$ cat src/rtl/control_sequencer.sv
// Six-state microinstruction sequencer for a small bus-based CPU.
// Walks IDLE -> T1..T6 per instruction, decodes the opcode during T4..T6
// into active-high load/enable strobes, parks in HALT on the HLT opcode,
// and counts retired instructions.
module control_sequencer #(
    parameter int OPCODE_WIDTH = 4,
    parameter int COUNT_WIDTH  = 8
) (
    input  logic                    clk,
    input  logic                    rst,
    input  logic                    run,
    input  logic [OPCODE_WIDTH-1:0] opcode,
    output logic                    pc_inc,
    output logic                    pc_en,
    output logic                    mar_load,
    output logic                    ram_en,
    output logic                    ir_load,
    output logic                    ir_en,
    output logic                    a_load,
    output logic                    a_en,
    output logic                    b_load,
    output logic                    alu_en,
    output logic                    alu_sub,
    output logic                    out_load,
    output logic                    halt,
    output logic [2:0]              t_state,
    output logic                    instr_done,
    output logic [COUNT_WIDTH-1:0]  instr_count
);

    // State encoding doubles as the externally visible t_state code.
    typedef enum logic [2:0] {
        S_IDLE = 3'd0,
        S_T1   = 3'd1,
        S_T2   = 3'd2,
        S_T3   = 3'd3,
        S_T4   = 3'd4,
        S_T5   = 3'd5,
        S_T6   = 3'd6,
        S_HALT = 3'd7
    } state_t;

    // Instruction class after opcode decode; anything unrecognised is a NOP.
    typedef enum logic [2:0] {
        K_LDA,
        K_ADD,
        K_SUB,
        K_OUT,
        K_HLT,
        K_NOP
    } op_kind_t;

    localparam logic [OPCODE_WIDTH-1:0] OP_LDA = OPCODE_WIDTH'(4'b0000);
    localparam logic [OPCODE_WIDTH-1:0] OP_ADD = OPCODE_WIDTH'(4'b0001);
    localparam logic [OPCODE_WIDTH-1:0] OP_SUB = OPCODE_WIDTH'(4'b0010);
    localparam logic [OPCODE_WIDTH-1:0] OP_OUT = OPCODE_WIDTH'(4'b1110);
    localparam logic [OPCODE_WIDTH-1:0] OP_HLT = OPCODE_WIDTH'(4'b1111);

    state_t   state;
    state_t   next_state;
    op_kind_t op_kind;

    // Classify the opcode field into one instruction kind.
    always_comb begin
        // NOTE: every signal written here gets a default first, so no path
        // leaves it unassigned and no latch is inferred.
        op_kind = K_NOP;
        case (opcode)
            OP_LDA:  op_kind = K_LDA;
            OP_ADD:  op_kind = K_ADD;
            OP_SUB:  op_kind = K_SUB;
            OP_OUT:  op_kind = K_OUT;
            OP_HLT:  op_kind = K_HLT;
            default: op_kind = K_NOP;
        endcase
    end

    // Next-state logic: advance only while run is high; HALT is sticky.
    always_comb begin
        next_state = state;
        if (run && (state != S_HALT)) begin
            case (state)
                S_IDLE:  next_state = S_T1;
                S_T1:    next_state = S_T2;
                S_T2:    next_state = S_T3;
                S_T3:    next_state = S_T4;
                S_T4:    next_state = (op_kind == K_HLT) ? S_HALT : S_T5;
                S_T5:    next_state = S_T6;
                S_T6:    next_state = S_T1;
                default: next_state = state;
            endcase
        end
    end

    // State register; reset wins over run and over every transition.
    always_ff @(posedge clk) begin
        // NOTE: sequential state uses non-blocking assignment so every
        // register samples pre-edge values, independent of block ordering.
        if (rst) begin
            state <= S_IDLE;
        end else begin
            state <= next_state;
        end
    end

    // Control decode: gated by run so a paused cycle never repeats a pulse.
    always_comb begin
        pc_inc   = 1'b0;
        pc_en    = 1'b0;
        mar_load = 1'b0;
        ram_en   = 1'b0;
        ir_load  = 1'b0;
        ir_en    = 1'b0;
        a_load   = 1'b0;
        a_en     = 1'b0;
        b_load   = 1'b0;
        alu_en   = 1'b0;
        alu_sub  = 1'b0;
        out_load = 1'b0;
        if (run) begin
            case (state)
                // Fetch: PC -> MAR, bump PC, RAM -> IR.
                S_T1: begin
                    pc_en    = 1'b1;
                    mar_load = 1'b1;
                end
                S_T2: begin
                    pc_inc = 1'b1;
                end
                S_T3: begin
                    ram_en  = 1'b1;
                    ir_load = 1'b1;
                end
                // Execute: operand address to MAR, or A to the output port.
                S_T4: begin
                    case (op_kind)
                        K_LDA, K_ADD, K_SUB: begin
                            ir_en    = 1'b1;
                            mar_load = 1'b1;
                        end
                        K_OUT: begin
                            a_en     = 1'b1;
                            out_load = 1'b1;
                        end
                        default: ;
                    endcase
                end
                // Operand read: into A for LDA, into B for arithmetic.
                S_T5: begin
                    case (op_kind)
                        K_LDA: begin
                            ram_en = 1'b1;
                            a_load = 1'b1;
                        end
                        K_ADD, K_SUB: begin
                            ram_en = 1'b1;
                            b_load = 1'b1;
                        end
                        default: ;
                    endcase
                end
                // Write-back of the ALU result into A.
                S_T6: begin
                    if ((op_kind == K_ADD) || (op_kind == K_SUB)) begin
                        alu_en = 1'b1;
                        a_load = 1'b1;
                        alu_sub = (op_kind == K_SUB);
                    end
                end
                default: ;
            endcase
        end
    end

    assign t_state    = state;
    assign halt       = (state == S_HALT);
    assign instr_done = run && (state == S_T6);

    // Retired-instruction counter; wraps naturally at its width.
    always_ff @(posedge clk) begin
        if (rst) begin
            instr_count <= '0;
        end else if (instr_done) begin
            instr_count <= instr_count + COUNT_WIDTH'(1);
        end
    end

    // At most one driver on the shared bus in any cycle.
    a_bus_exclusive: assert property (@(posedge clk) disable iff (rst)
        $countones({a_en, ir_en, pc_en, ram_en}) <= 1);

    // A halted machine drives no control lines.
    a_halt_quiet: assert property (@(posedge clk) disable iff (rst)
        halt |-> !(pc_inc | pc_en | mar_load | ram_en | ir_load | ir_en |
                   a_load | a_en | b_load | alu_en | alu_sub | out_load));

endmodule

$ cat config.mk
export PLATFORM = asap7
export DESIGN_NAME = control_sequencer
export DESIGN_NICKNAME = d
export VERILOG_FILES = /design/src/rtl/control_sequencer.sv
export SDC_FILE = /design/constraint.sdc
export NUM_CORES = 1
export LEC_CHECK = 0
export BUFFER_PORTS_ARGS = -buffer_cell BUFx4_ASAP7_75t_R
export CAP_MARGIN = 40
export CORE_AREA = 1 1 5.8 6
export CORNER = TC
export DETAILED_ROUTE_END_ITERATION = 6
export DIE_AREA = 0 0 6.8 7
export MAX_ROUTING_LAYER = M5
export PLACE_DENSITY = 0.86
export SLEW_MARGIN = 20
export SYNTH_ARGS = -nofsm -noshare
export SYNTH_HDL_FRONTEND = slang
export SYNTH_SLANG_ARGS = --single-unit
$ cat constraint.sdc
# times in ps, capacitances in fF
create_clock -name clk -period 255 [get_ports clk]
set_clock_uncertainty 5 [all_clocks]
set_input_delay 25.5 -clock clk [delete_from_list [all_inputs] [get_ports clk]]
set_output_delay 25.5 -clock clk [all_outputs]
set_load 3 [all_outputs]
After elaboration in Yosys (flattened, before gate mapping)
Cells that the tools add are included.
- memory bits (writable): 0
- memories: 0
- latch bits: 0
- output and inout bits: 25
- bits of input ports: 7
- logic and storage cells: 61
- ROM bits: 0
- bits in registers: 11
- eq/ne operators: 16
- reduce and logical (&&, ||, !) cells: 11
- multiply operators: 0
- muxes and demuxes: 31
- divide/modulo/power cells: 0
- bitwise gates (word level): 0
- order comparisons: 0
- $add $sub $neg: 1
- shift operators: 0
- operators by type and width (kind ; number):
    $mux 1 ; 25
    $pmux 3 s6 ; 1
    $eq 3x3->1 const B ; 5
    $pmux 3 s5 ; 1
    $eq 3x2->1 const B ; 4
    $add 8x1->8 const B ; 1
    $eq 4x4->1 const B ; 2
    $eq 3x1->1 const B ; 2
    $logic_not 3->1 ; 2
    $pmux 1 s2 ; 3
    $reduce_bool 6->1 ; 1
    $eq 4x1->1 const B ; 1
    $eq 4x2->1 const B ; 1
    $logic_not 4->1 ; 1
    $reduce_or 2->1 ; 2
    $ne 3x3->1 const B ; 1
    $reduce_or 3->1 ; 1
    $logic_and 1x1->1 ; 2
    $mux 2 ; 1
    $reduce_and 2->1 ; 1
    $logic_or 1x1->1 ; 1

Logic depth before layout (Yosys ltp)
Gate-level depths: netlist (run 1).
- depth after elaboration: 7
- gate-level depth with buffers: 6
- mapped depth without buffers: 5

Worst setup path before layout (run 1)
No wires, ideal clock.
- kind: register -> output
- start: register state[2], in the netlist t_state[2]
- end: output out_load
- slack: 14.8 ps
- cell stages (with the launch flop): 5
- arrival time: 209.7 ps
- required time: 224.5 ps
- path through: DFFHQNx1 INVx2 AND4x1 AND5x1 BUFx2
- longest elaborated chain between the ends: 3
- ends and longest elaborated chain (what ; line ; text):
    start, declared ; 59 ; state_t state;
    start signal, assigned ; 102 ; state <= next_state;
    $eq 3x3->1 ; - ;
    $mux 1 (2 in a row) ; - ;
    end, declared ; 24 ; output logic out_load,
No other way between the ends.

Worst setup path after layout (run 1)
- start: register state[2], in the netlist t_state[2]
- end: output a_load
- longest elaborated chain between the ends: 3
- elaborated cells between the ends (all ways): 4
- ends and longest elaborated chain (what ; line ; text):
    $eq 3x3->1 ; 121 ; case (state)
    $pmux 1 s2 * ; 121 ;
    $mux 1 * ; 120 ; if (run) begin
    end, declared ; 19 ; output logic a_load,
Every way passes the cells marked *; elsewhere a longest branch is shown, timed or not.

==> out/qor.txt, run 1 <==
Critical path cell sequence -> OR2x2 > OR2x6 > INVx4 > AO21x1 > OA211x2 > BUFx6f
Wire length on M4 -> 23 um
Yosys reg bits -> 11
YS warnings -> 1
Top FF cell, synth -> DFFHQNx1
Cell Count, Final, Fillers Out -> 170
Leading post-synthesis cells by cell area -> DFFHQNx1 (31%), INVx1 (5.9%), AND3x1 (5.1%), XNOR2x1 (5.1%), AND4x1 (5.0%)
DRT antenna net count -> 0
CTS Buf Count -> 3
Vias in the first global route -> 922
Fmax achieved -> 3620 MHz
Starting Density -> 44.6%
CP max-delay cell -> DFFHQNx1
WL M2 -> 85 um
DR iter-0 viols -> 10
Final number of max-transition violations -> 0
H-tree depth -> 1
DR vias -> 932
Slowest stage delay, CP -> 69 ps
Number of distinct library cells after synthesis -> 28
Synth top area share -> 31.2%
Worst skew pair latency -> 40 ps
Gate Count Post-Synth -> 87
Clock root buffer -> BUFx2
Worst Setup SP -> t_state[2]
Worst Setup EP -> a_load
GRT Util Overall -> 8.33%
LEAKAGE -> 20.0 nW
Mapped Nets -> 94
IO Count -> 32
WP data arrival -> 246 ps
Placed insts -> 157
Failing checks -> negative setup slack
Hold WC Path Type -> input port to flop
Crit-path max FO -> 5
Final hold violation count -> 0
Largest net degree at the start of global routing -> 11
Final global-route overflow total -> 0
Req. time, crit path -> 225 ps
Antenna diodes -> 0
First-pass GRT wire length -> 400 um
Row count -> 18
Sequential area share after synthesis -> 31.2%
Full die area -> 47.6 sq um
Max cap viols -> 0
Post-Syn Area -> 10.3 sq um
Critical path type -> flop to output pin
Worst Setup End Kind -> output pin
Layout area overhead -> 57.5%
Post-synth top area cell -> DFFHQNx1
Die Y -> 7 um
R2r setup slk -> 15 ps
TritonRoute pass-1 iters -> 2
CTS tree -> built
Nets -> 142
M3 wire len -> 118 um
RSZ-0062 raised after global routing -> true
Final GP Congestion -> 0.566
Core area -> 23.1 sq um
Mean Syn Cell Area -> 0.118 sq um
CTS Sinks -> 11
Horiz. Die Dim -> 6.80 um
Status -> complete, but fails checks
Setup crit start kind -> flop
DR WL/cell -> 1.38 um
Async set-reset flop share out of synthesis -> 0%
# fillers -> 135
FF-to-FF path depth -> 5
Tmin final -> 276 ps
Final worst setup slack -> -21.1 ps
Final setup viols -> 7
Reg2reg start -> t_state[2]
Post-DP HPWL -> 191 um
CTS clk-pin slew, worst paths -> 21 ps
Clk buf depth -> 2
Final Hold Slack -> 11.1 ps
Final wirelength -> 234 um
Via density -> 5.48
Worst vdd ir -> 2.47 mV
Tcrit/Tclk final -> 108%
DRC Markers -> 0
I/O Buffers -> 31
Share of layout cells above drive strength 1 -> 53.0%
FF-to-FF End -> instr_count[6]
PwrDens -> 6750 mW/mm^2
Worst-margin pin slew -> 70.8 ps
Worst slew margin -> 77.9%
==> critical path, delay by kind of cell, from the launching register on <==
family                 cells  cell delay [ps]
and+or+nand+nor            2               54
buffers and inverters      2               27
DFF                        1               69
AOI/OAI and AO/OA          2               54
==> layer usage <==
layer,track usage [%],share of wire [%]
M2,14.0,36
M3,12.9,50
M4,2.32,9.8
M5,2.04,3.0
M6,-,0
M7,-,0
==> power by group <==
group / switching [mW] / internal, mW
registers: 0.000721 / 0.0519
logic: 0.0119 / 0.0121
clock network: 0.0169 / 0.0159
==> flip-flops by register name (all words and copies together), names as in the netlist <==
name	count
instr_count	8
t_state	3
==> cell type report <==
cell class / count / area [sq um] / share of cell area (%)
sequential: 11 / 3.21 / 19.8
timing repair buffer: 47 / 4.91 / 30.3
multi-input combinational: 55 / 5.89 / 36.3
clock buffer: 4 / 0.292 / 1.80
tap: 36 / 1.05 / 6.47
inverter: 17 / 0.860 / 5.31
==> logic make-up after synthesis <==
family	share of synthesized area, %
simple gates	39.1
compound gates	13.0
buf+inv	11.6
xor+xnor	5.10
flops	31.2
==> worst min-delay path by stage <==
stage          startpoint          to  depth (start not counted)
6_report              rst  t_state[0]                          3
5_1_grt               rst  t_state[0]                          3
4_1_cts               rst  t_state[0]                          3
3_5_place_dp          rst  t_state[0]                          2
3_3_place_gp          rst  t_state[0]                          2
2_1_floorplan         rst  t_state[0]                          1
==> layout by cell type, fill, tap and decap left out, drive strengths merged <==
cell / count
OR5: 3
OR3: 4
OA211: 4
AND4: 5
AND3: 7
INV: 17
OR2: 2
AO21: 3
OA21: 2
XNOR2: 3
DFFHQN: 11
AND2: 5
NAND2: 5
BUF: 51
AOI211: 1
OR4: 5
NOR2: 2
OAI21: 2
AND5: 2
==> cells in the mapped netlist, types with 3 or more instances <==
library cell	number
INVx1	14
DFFHQNx1	11
AND3x1	6
AND4x1	5
AND2x2	4
NAND2x1	4
OA211x2	4
OR3x1	4
OR4x1	4
AO21x1	3
OR5x1	3
XNOR2x1	3
==> timing repair <==
item,CTS,global route
gates resized for setup,14,6
setup buffers,4,4
hold buffers,1,0
pin swaps,3,1
gates cloned,0,0
setup endpoints to repair,9,9
endpoints found under the hold margin,1,0
==> through the flow <==
| step | total power, mW | cell area, sq um | utilization (%) | setup WS, ps | TNS, ps |
|---|---|---|---|---|---|
| 5_1_grt | 0.113 | 16.2 | 70.2 | -29.5 | -150 |
| 4_1_cts | 0.108 | 15.7 | 68.0 | -19.6 | -62.3 |
| 3_5_place_dp | 0.0751 | 14.7 | 63.8 | 14.7 | 0 |
| 6_report | 0.109 | 16.2 | 70.2 | -21.1 | -89.0 |
| 3_3_place_gp | 0.0749 | 14.7 | 63.8 | 16.8 | 0 |
| 2_1_floorplan | 0.0665 | 10.3 | - | 14.8 | 0 |
Note: power is estimated with default switching activity, not from simulation.
==> run 2: changes to the inputs <==
- SETUP_SLACK_MARGIN: unset -> 40.0
- SKIP_LAST_GASP: unset -> 1
==> run 2 against run 1 <==
Against the previous run:
- via count increased by 5.6%
- fmax decreased by 0.52%
- largest power group unchanged
- first-iteration DRC count increased to 3.3 times the previous value
- sequential share of layout area decreased by 1.2 points
- the flow still finishes with violations (negative setup slack)
- register-to-register slack about the same
==> out/qor.txt, run 2 (synthesis results as in run 1) <==
Comb pwr share -> 24.8% (+2.9 points)
Largest net degree at the start of global routing -> 11 (unchanged)
# fillers -> 116 (-14%)
Worst slew margin -> 77.1% (-0.81 points)
RSZ-0062 raised after global routing -> true
Sw frac -> 27.3% (+0.39 points)
Clock root buffer -> BUFx2
GRT Util Overall -> 8.49% (+0.16 points)
Worst vdd ir -> 2.70 mV (+9.4%)
Final GP Congestion -> 0.536 (-5.3%)
Internal power -> 82.9 uW (+3.9%)
Non-Filler Cell Area, Final -> 17.3 sq um (+6.6%)
TritonRoute pass-1 iters -> 2 (unchanged)
Antenna diodes -> 0 (unchanged)
Core area -> 23.1 sq um (unchanged)
Nets -> 148 (+4.2%)
Clk buf depth -> 2 (unchanged)
PwrDens -> 6610 mW/mm^2 (-2.0%)
H-tree depth -> 1 (unchanged)
Most flop-heavy register -> instr_count
Clk network pwr share -> 29.1% (-0.8 points)
Seq pwr share -> 46.1% (-2.0 points)
I/O Buffers -> 31 (unchanged)
Max FFs per register -> 8 (unchanged)
CTS Buf Count -> 3 (unchanged)
Layout area overhead -> 67.9%
Worst Setup End Kind -> output pin
Full die area -> 47.6 sq um (unchanged)
Hold WC Path Type -> input port to flop
Critical path type -> flop to output pin
Placement Cell Area -> 14.7 sq um (-0.40%)
CTS clk-pin slew, worst paths -> 20 ps (about the same)
DRC Markers -> 0 (unchanged)
CTS tree -> built
Crit-path max FO -> 3 (-2)
DR vias -> 984 (+5.6%)
DRT antenna net count -> 0 (unchanged)
Die Y -> 7 um (unchanged)
Worst-margin pin slew -> 73.4 ps (+2.59 ps)
IO Count -> 32 (unchanged)
Post-DP HPWL -> 182 um (-4.7%)
Final Hold Slack -> 10.6 ps (-0.488 ps)
DR iter-0 viols -> 33 (+23)
Final number of max-transition violations -> 0 (unchanged)
Fmax achieved -> 3600 MHz (-0.52%)
CTS Sinks -> 11 (unchanged)
Tmin final -> 278 ps (+1.45 ps)
Max cap viols -> 0 (unchanged)
Pwr Total -> 114 uW (+4.4%)
Commonest non-fill, non-tap cell in the layout -> BUFx4
Via density -> 5.59 (+2.0%)
Row count -> 18 (unchanged)
Vias in the first global route -> 917 (-0.54%)
Final hold violation count -> 0 (unchanged)
Cell Count, Final, Fillers Out -> 176 (+3.5%)
Horiz. Die Dim -> 6.80 um (unchanged)
DR WL/cell -> 1.38 um (+0.31%)
Worst skew pair latency -> 41 ps (+2 ps)
Hold depth -> 3 (unchanged)
Share of layout cells above drive strength 1 -> 55.7% (+2.7 points)
Final wirelength -> 243 um (+3.8%)
Final setup viols -> 10 (+3)
Psw -> 31.2 uW (+5.9%)
Status -> complete, but fails checks
First-pass GRT wire length -> 399 um (-0.25%)
LEAKAGE -> 22.3 nW (+12%)
WP data arrival -> 247 ps (about the same)
Most frequent cells in the layout -> BUFx4 (18), BUFx6f (15), BUFx3 (14)
Final worst setup slack -> -22.6 ps (-1.45 ps)
Setup crit start kind -> flop
Final global-route overflow total -> 0 (unchanged)
Tcrit/Tclk final -> 109% (+0.57 points)
Placed insts -> 156 (-0.64%)
Failing checks -> negative setup slack
Req. time, crit path -> 225 ps (about the same)
Starting Density -> 44.6% (unchanged)
FF-to-FF path depth -> 6 (+1)
## run 2: area by class of cell
cell class,instances,area (sq um),area share [%]
inverters,17,0.875,5.06
flip-flops and latches,11,3.21,18.6
multi-input cells,55,5.95,34.4
repair buffers,53,5.90,34.2
clock buffers,4,0.292,1.69
well taps,36,1.05,6.08
## run 2: timing repair
action / in CTS / in global routing
hold buffers: 1 / 0
endpoints found under the setup margin: 20 / 21
hold endpoints to repair: 1 / 0
pin swaps: 9 / 8
gates resized for setup: 22 / 13
setup buffers: 10 / 5
## run 2: power by group through the flow
stage	clock network, mW	logic, mW	registers [mW]
final	0.0333	0.0283	0.0526
after global routing	0.0350	0.0292	0.0526
after CTS	0.0331	0.0256	0.0526
after detailed placement	0	0.0200	0.0547
after global placement	0	0.0198	0.0547
after floorplan	0	0.0119	0.0546
## run 2: final timing paths
| path | endpoint | start | slack, ps |
|---|---|---|---|
| max | a_load | t_state[2] | -23 |
| min | t_state[0] | rst | 11 |
| max reg2reg | instr_count[6] | t_state[2] | 15 |
| min reg2reg | instr_count[6] | instr_count[6] | 66 |
## run 2: per-layer routing
layer / global-route usage, % / up-vias / wire length (um)
M4: 2.88 / 14 / 27
M5: 2.30 / 0 / 7
M2: 13.3 / 514 / 86
M6: - / 0 / 0
M7: - / - / 0
M3: 13.4 / 53 / 122
M1: - / 403 / -
## run 2: through the flow
stage,utilization (%),worst slack (ps),TNS [ps]
3_5_place_dp,63.5,13.5,0
2_1_floorplan,-,16.7,0
6_report,74.8,-22.6,-130
5_1_grt,74.8,-29.2,-202
4_1_cts,71.3,-21.2,-78.8
3_3_place_gp,63.5,16.2,0
## run 2: critical path, stage by stage, from the launching register on
cell and delay, ps:
DFFHQNx1 61, BUFx3 27, BUFx6f 17, OR5x1 44
OAI21x1 10, OA211x2 29, BUFx6f 18
==> run 3: changes to the inputs <==
- BUFFER_PORTS_ARGS: -buffer_cell BUFx4_ASAP7_75t_R -> -buffer_cell BUFx2_ASAP7_75t_R
- SKIP_CTS_REPAIR_TIMING: unset -> 1
==> run 3 against run 2 <==
Against the previous run:
- the run still ends with negative setup slack unresolved
- sequential power about the same
- fmax rose by 1.8%
- sequential share of layout area up 1.2 points
- global-route usage fell by 0.79 points
- highest routed layer unchanged
==> out/qor.txt, run 3 (synthesis results as in run 1) <==
Wire length on M4 -> 22 um (-19%)
DR WL/cell -> 1.45 um (+4.7%)
Sw frac -> 27.0% (-0.35 points)
Pwr Total -> 109 uW (-4.7%)
Internal power -> 79.4 uW (-4.2%)
Worst Setup End Kind -> output pin
First-pass GRT wire length -> 364 um (-8.8%)
Final setup viols -> 7 (-3)
Full die area -> 47.6 sq um (unchanged)
Max FFs per register -> 8 (unchanged)
Final worst setup slack -> -17.6 ps (+5.00 ps)
CTS tree -> built
Final Hold Slack -> 7.90 ps (-2.71 ps)
Post-DP HPWL -> 187 um (+3.0%)
Clk buf depth -> 2 (unchanged)
Comb pwr share -> 22.0% (-2.8 points)
Share of layout cells above drive strength 1 -> 54.7% (-1.0 points)
Via density -> 5.58 (-0.14%)
Worst-margin pin slew -> 79.2 ps (+5.81 ps)
Final global-route overflow total -> 0 (unchanged)
Starting Density -> 44.6% (unchanged)
Worst skew pair latency -> 40 ps (about the same)
Setup crit start kind -> flop
DRC Markers -> 0 (unchanged)
Final GP Congestion -> 0.566 (+5.5%)
Core area -> 23.1 sq um (unchanged)
Fmax achieved -> 3670 MHz (+1.8%)
Worst vdd ir -> 2.23 mV (-18%)
M2 Track Usage GR -> 13.1% (-0.17 points)
M3 wire len -> 121 um (-0.82%)
Nets -> 147 (-0.68%)
PwrDens -> 6710 mW/mm^2 (+1.5%)
M3 usage -> 11.2% (-2.2 points)
Tmin final -> 273 ps (-5.00 ps)
Layout area overhead -> 57.7%
Final number of max-transition violations -> 0 (unchanged)
Vias in the first global route -> 877 (-4.4%)
DR vias -> 977 (-0.71%)
TritonRoute pass-1 iters -> 2 (unchanged)
Setup TNS after final layout -> -74.6 ps (+55.8 ps)
Storage element area -> 3.21 sq um (unchanged)
Die Y -> 7 um (unchanged)
Req. time, crit path -> 225 ps (about the same)
Area of the multi-input gates -> 5.98 sq um (+0.49%)
Critical path type -> flop to output pin
Status -> complete, but fails checks
Clock root buffer -> BUFx2
Crit-path max FO -> 7 (+4)
Clk network pwr share -> 29.6% (+0.5 points)
Hold WC Path Type -> input port to flop
WL M2 -> 98 um (+14%)
M4 Use GR -> 2.04% (-0.83 points)
DRT antenna net count -> 0 (unchanged)
I/O Buffers -> 31 (unchanged)
Failing checks -> negative setup slack
Final wirelength -> 253 um (+4.1%)
CTS Buf Count -> 3 (unchanged)
Final hold violation count -> 0 (unchanged)
CTS Sinks -> 11 (unchanged)
Psw -> 29.4 uW (-5.9%)
GRT Util Overall -> 7.70% (-0.79 points)
IO Count -> 32 (unchanged)
Row count -> 18 (unchanged)
RSZ-0062 raised after global routing -> true
WP data arrival -> 242 ps (-5 ps)
H-tree depth -> 1 (unchanged)
Most Crowded Layer GR -> M2
Largest net degree at the start of global routing -> 11 (unchanged)
Most frequent cells in the layout -> BUFx3 (24), BUFx2 (22), INVx1 (13)
Tcrit/Tclk final -> 107% (-2.0 points)
Horiz. Die Dim -> 6.80 um (unchanged)
# fillers -> 138 (+19%)
Commonest non-fill, non-tap cell in the layout -> BUFx3
LEAKAGE -> 20.0 nW (-10%)
DR iter-0 viols -> 19 (-42%)
Worst slew margin -> 75.2% (-1.8 points)
Most flop-heavy register -> instr_count
CTS clk-pin slew, worst paths -> 20 ps (about the same)
Antenna diodes -> 0 (unchanged)
Max cap viols -> 0 (unchanged)
Seq pwr share -> 48.4% (+2.3 points)
run 3: cell count changes in the layout (fill, tap and decap cells not counted), sizes merged:
cell,before,now
BUF,57,56
run 3: path summary, 6_finish.rpt:
path                         end  cells past startpoint  slack [ps]      startpoint
setup / recovery            a_en                      4         -18      t_state[0]
hold / removal        t_state[0]                      3           8             rst
setup reg to reg  instr_count[6]                      4          31  instr_count[2]
hold reg to reg   instr_count[5]                      2          68  instr_count[5]
run 3: layout make-up:
class / instances / share of cell area (%)
clock buffer: 4 / 1.80
sequential: 11 / 19.8
inverter: 17 / 5.30
multi-input combinational: 55 / 36.8
timing repair buffer: 52 / 29.8
tap: 36 / 6.47
run 3: metrics by stage:
stage / std cells / setup slack [ps] / utilization, % / cell area, sq um
2_1_floorplan: 87 / 16.7 / - / 10.3
3_3_place_gp: 156 / 23.8 / 59.6 / 13.8
3_5_place_dp: 156 / 18.6 / 59.6 / 13.8
4_1_cts: 160 / -27.7 / 60.9 / 14.1
5_1_grt: 175 / -26.9 / 70.3 / 16.2
6_report: 175 / -17.6 / 70.3 / 16.2
run 3: critical path, stage by stage (launching register included):
cell	delay [ps]
DFFHQNx1	65
BUFx3	32
AND4x1	38
AND5x1	42
BUFx3	24
run 3: layer usage:
metal  up-vias  part of all wire (%)
M2         506                    39
M7           -                     0
M5           0                   4.0
M3          56                    48
M6           0                     0
M1         400                     -
M4          15                   8.7
run 3: power by group through the flow:
stage	Combinational, mW	Sequential (mW)	Clock (mW)
after global routing	0.0249	0.0527	0.0342
after detailed placement	0.0182	0.0545	0
after floorplan	0.0119	0.0546	0
final	0.0239	0.0527	0.0322
after CTS	0.0183	0.0526	0.0323
after global placement	0.0181	0.0545	0
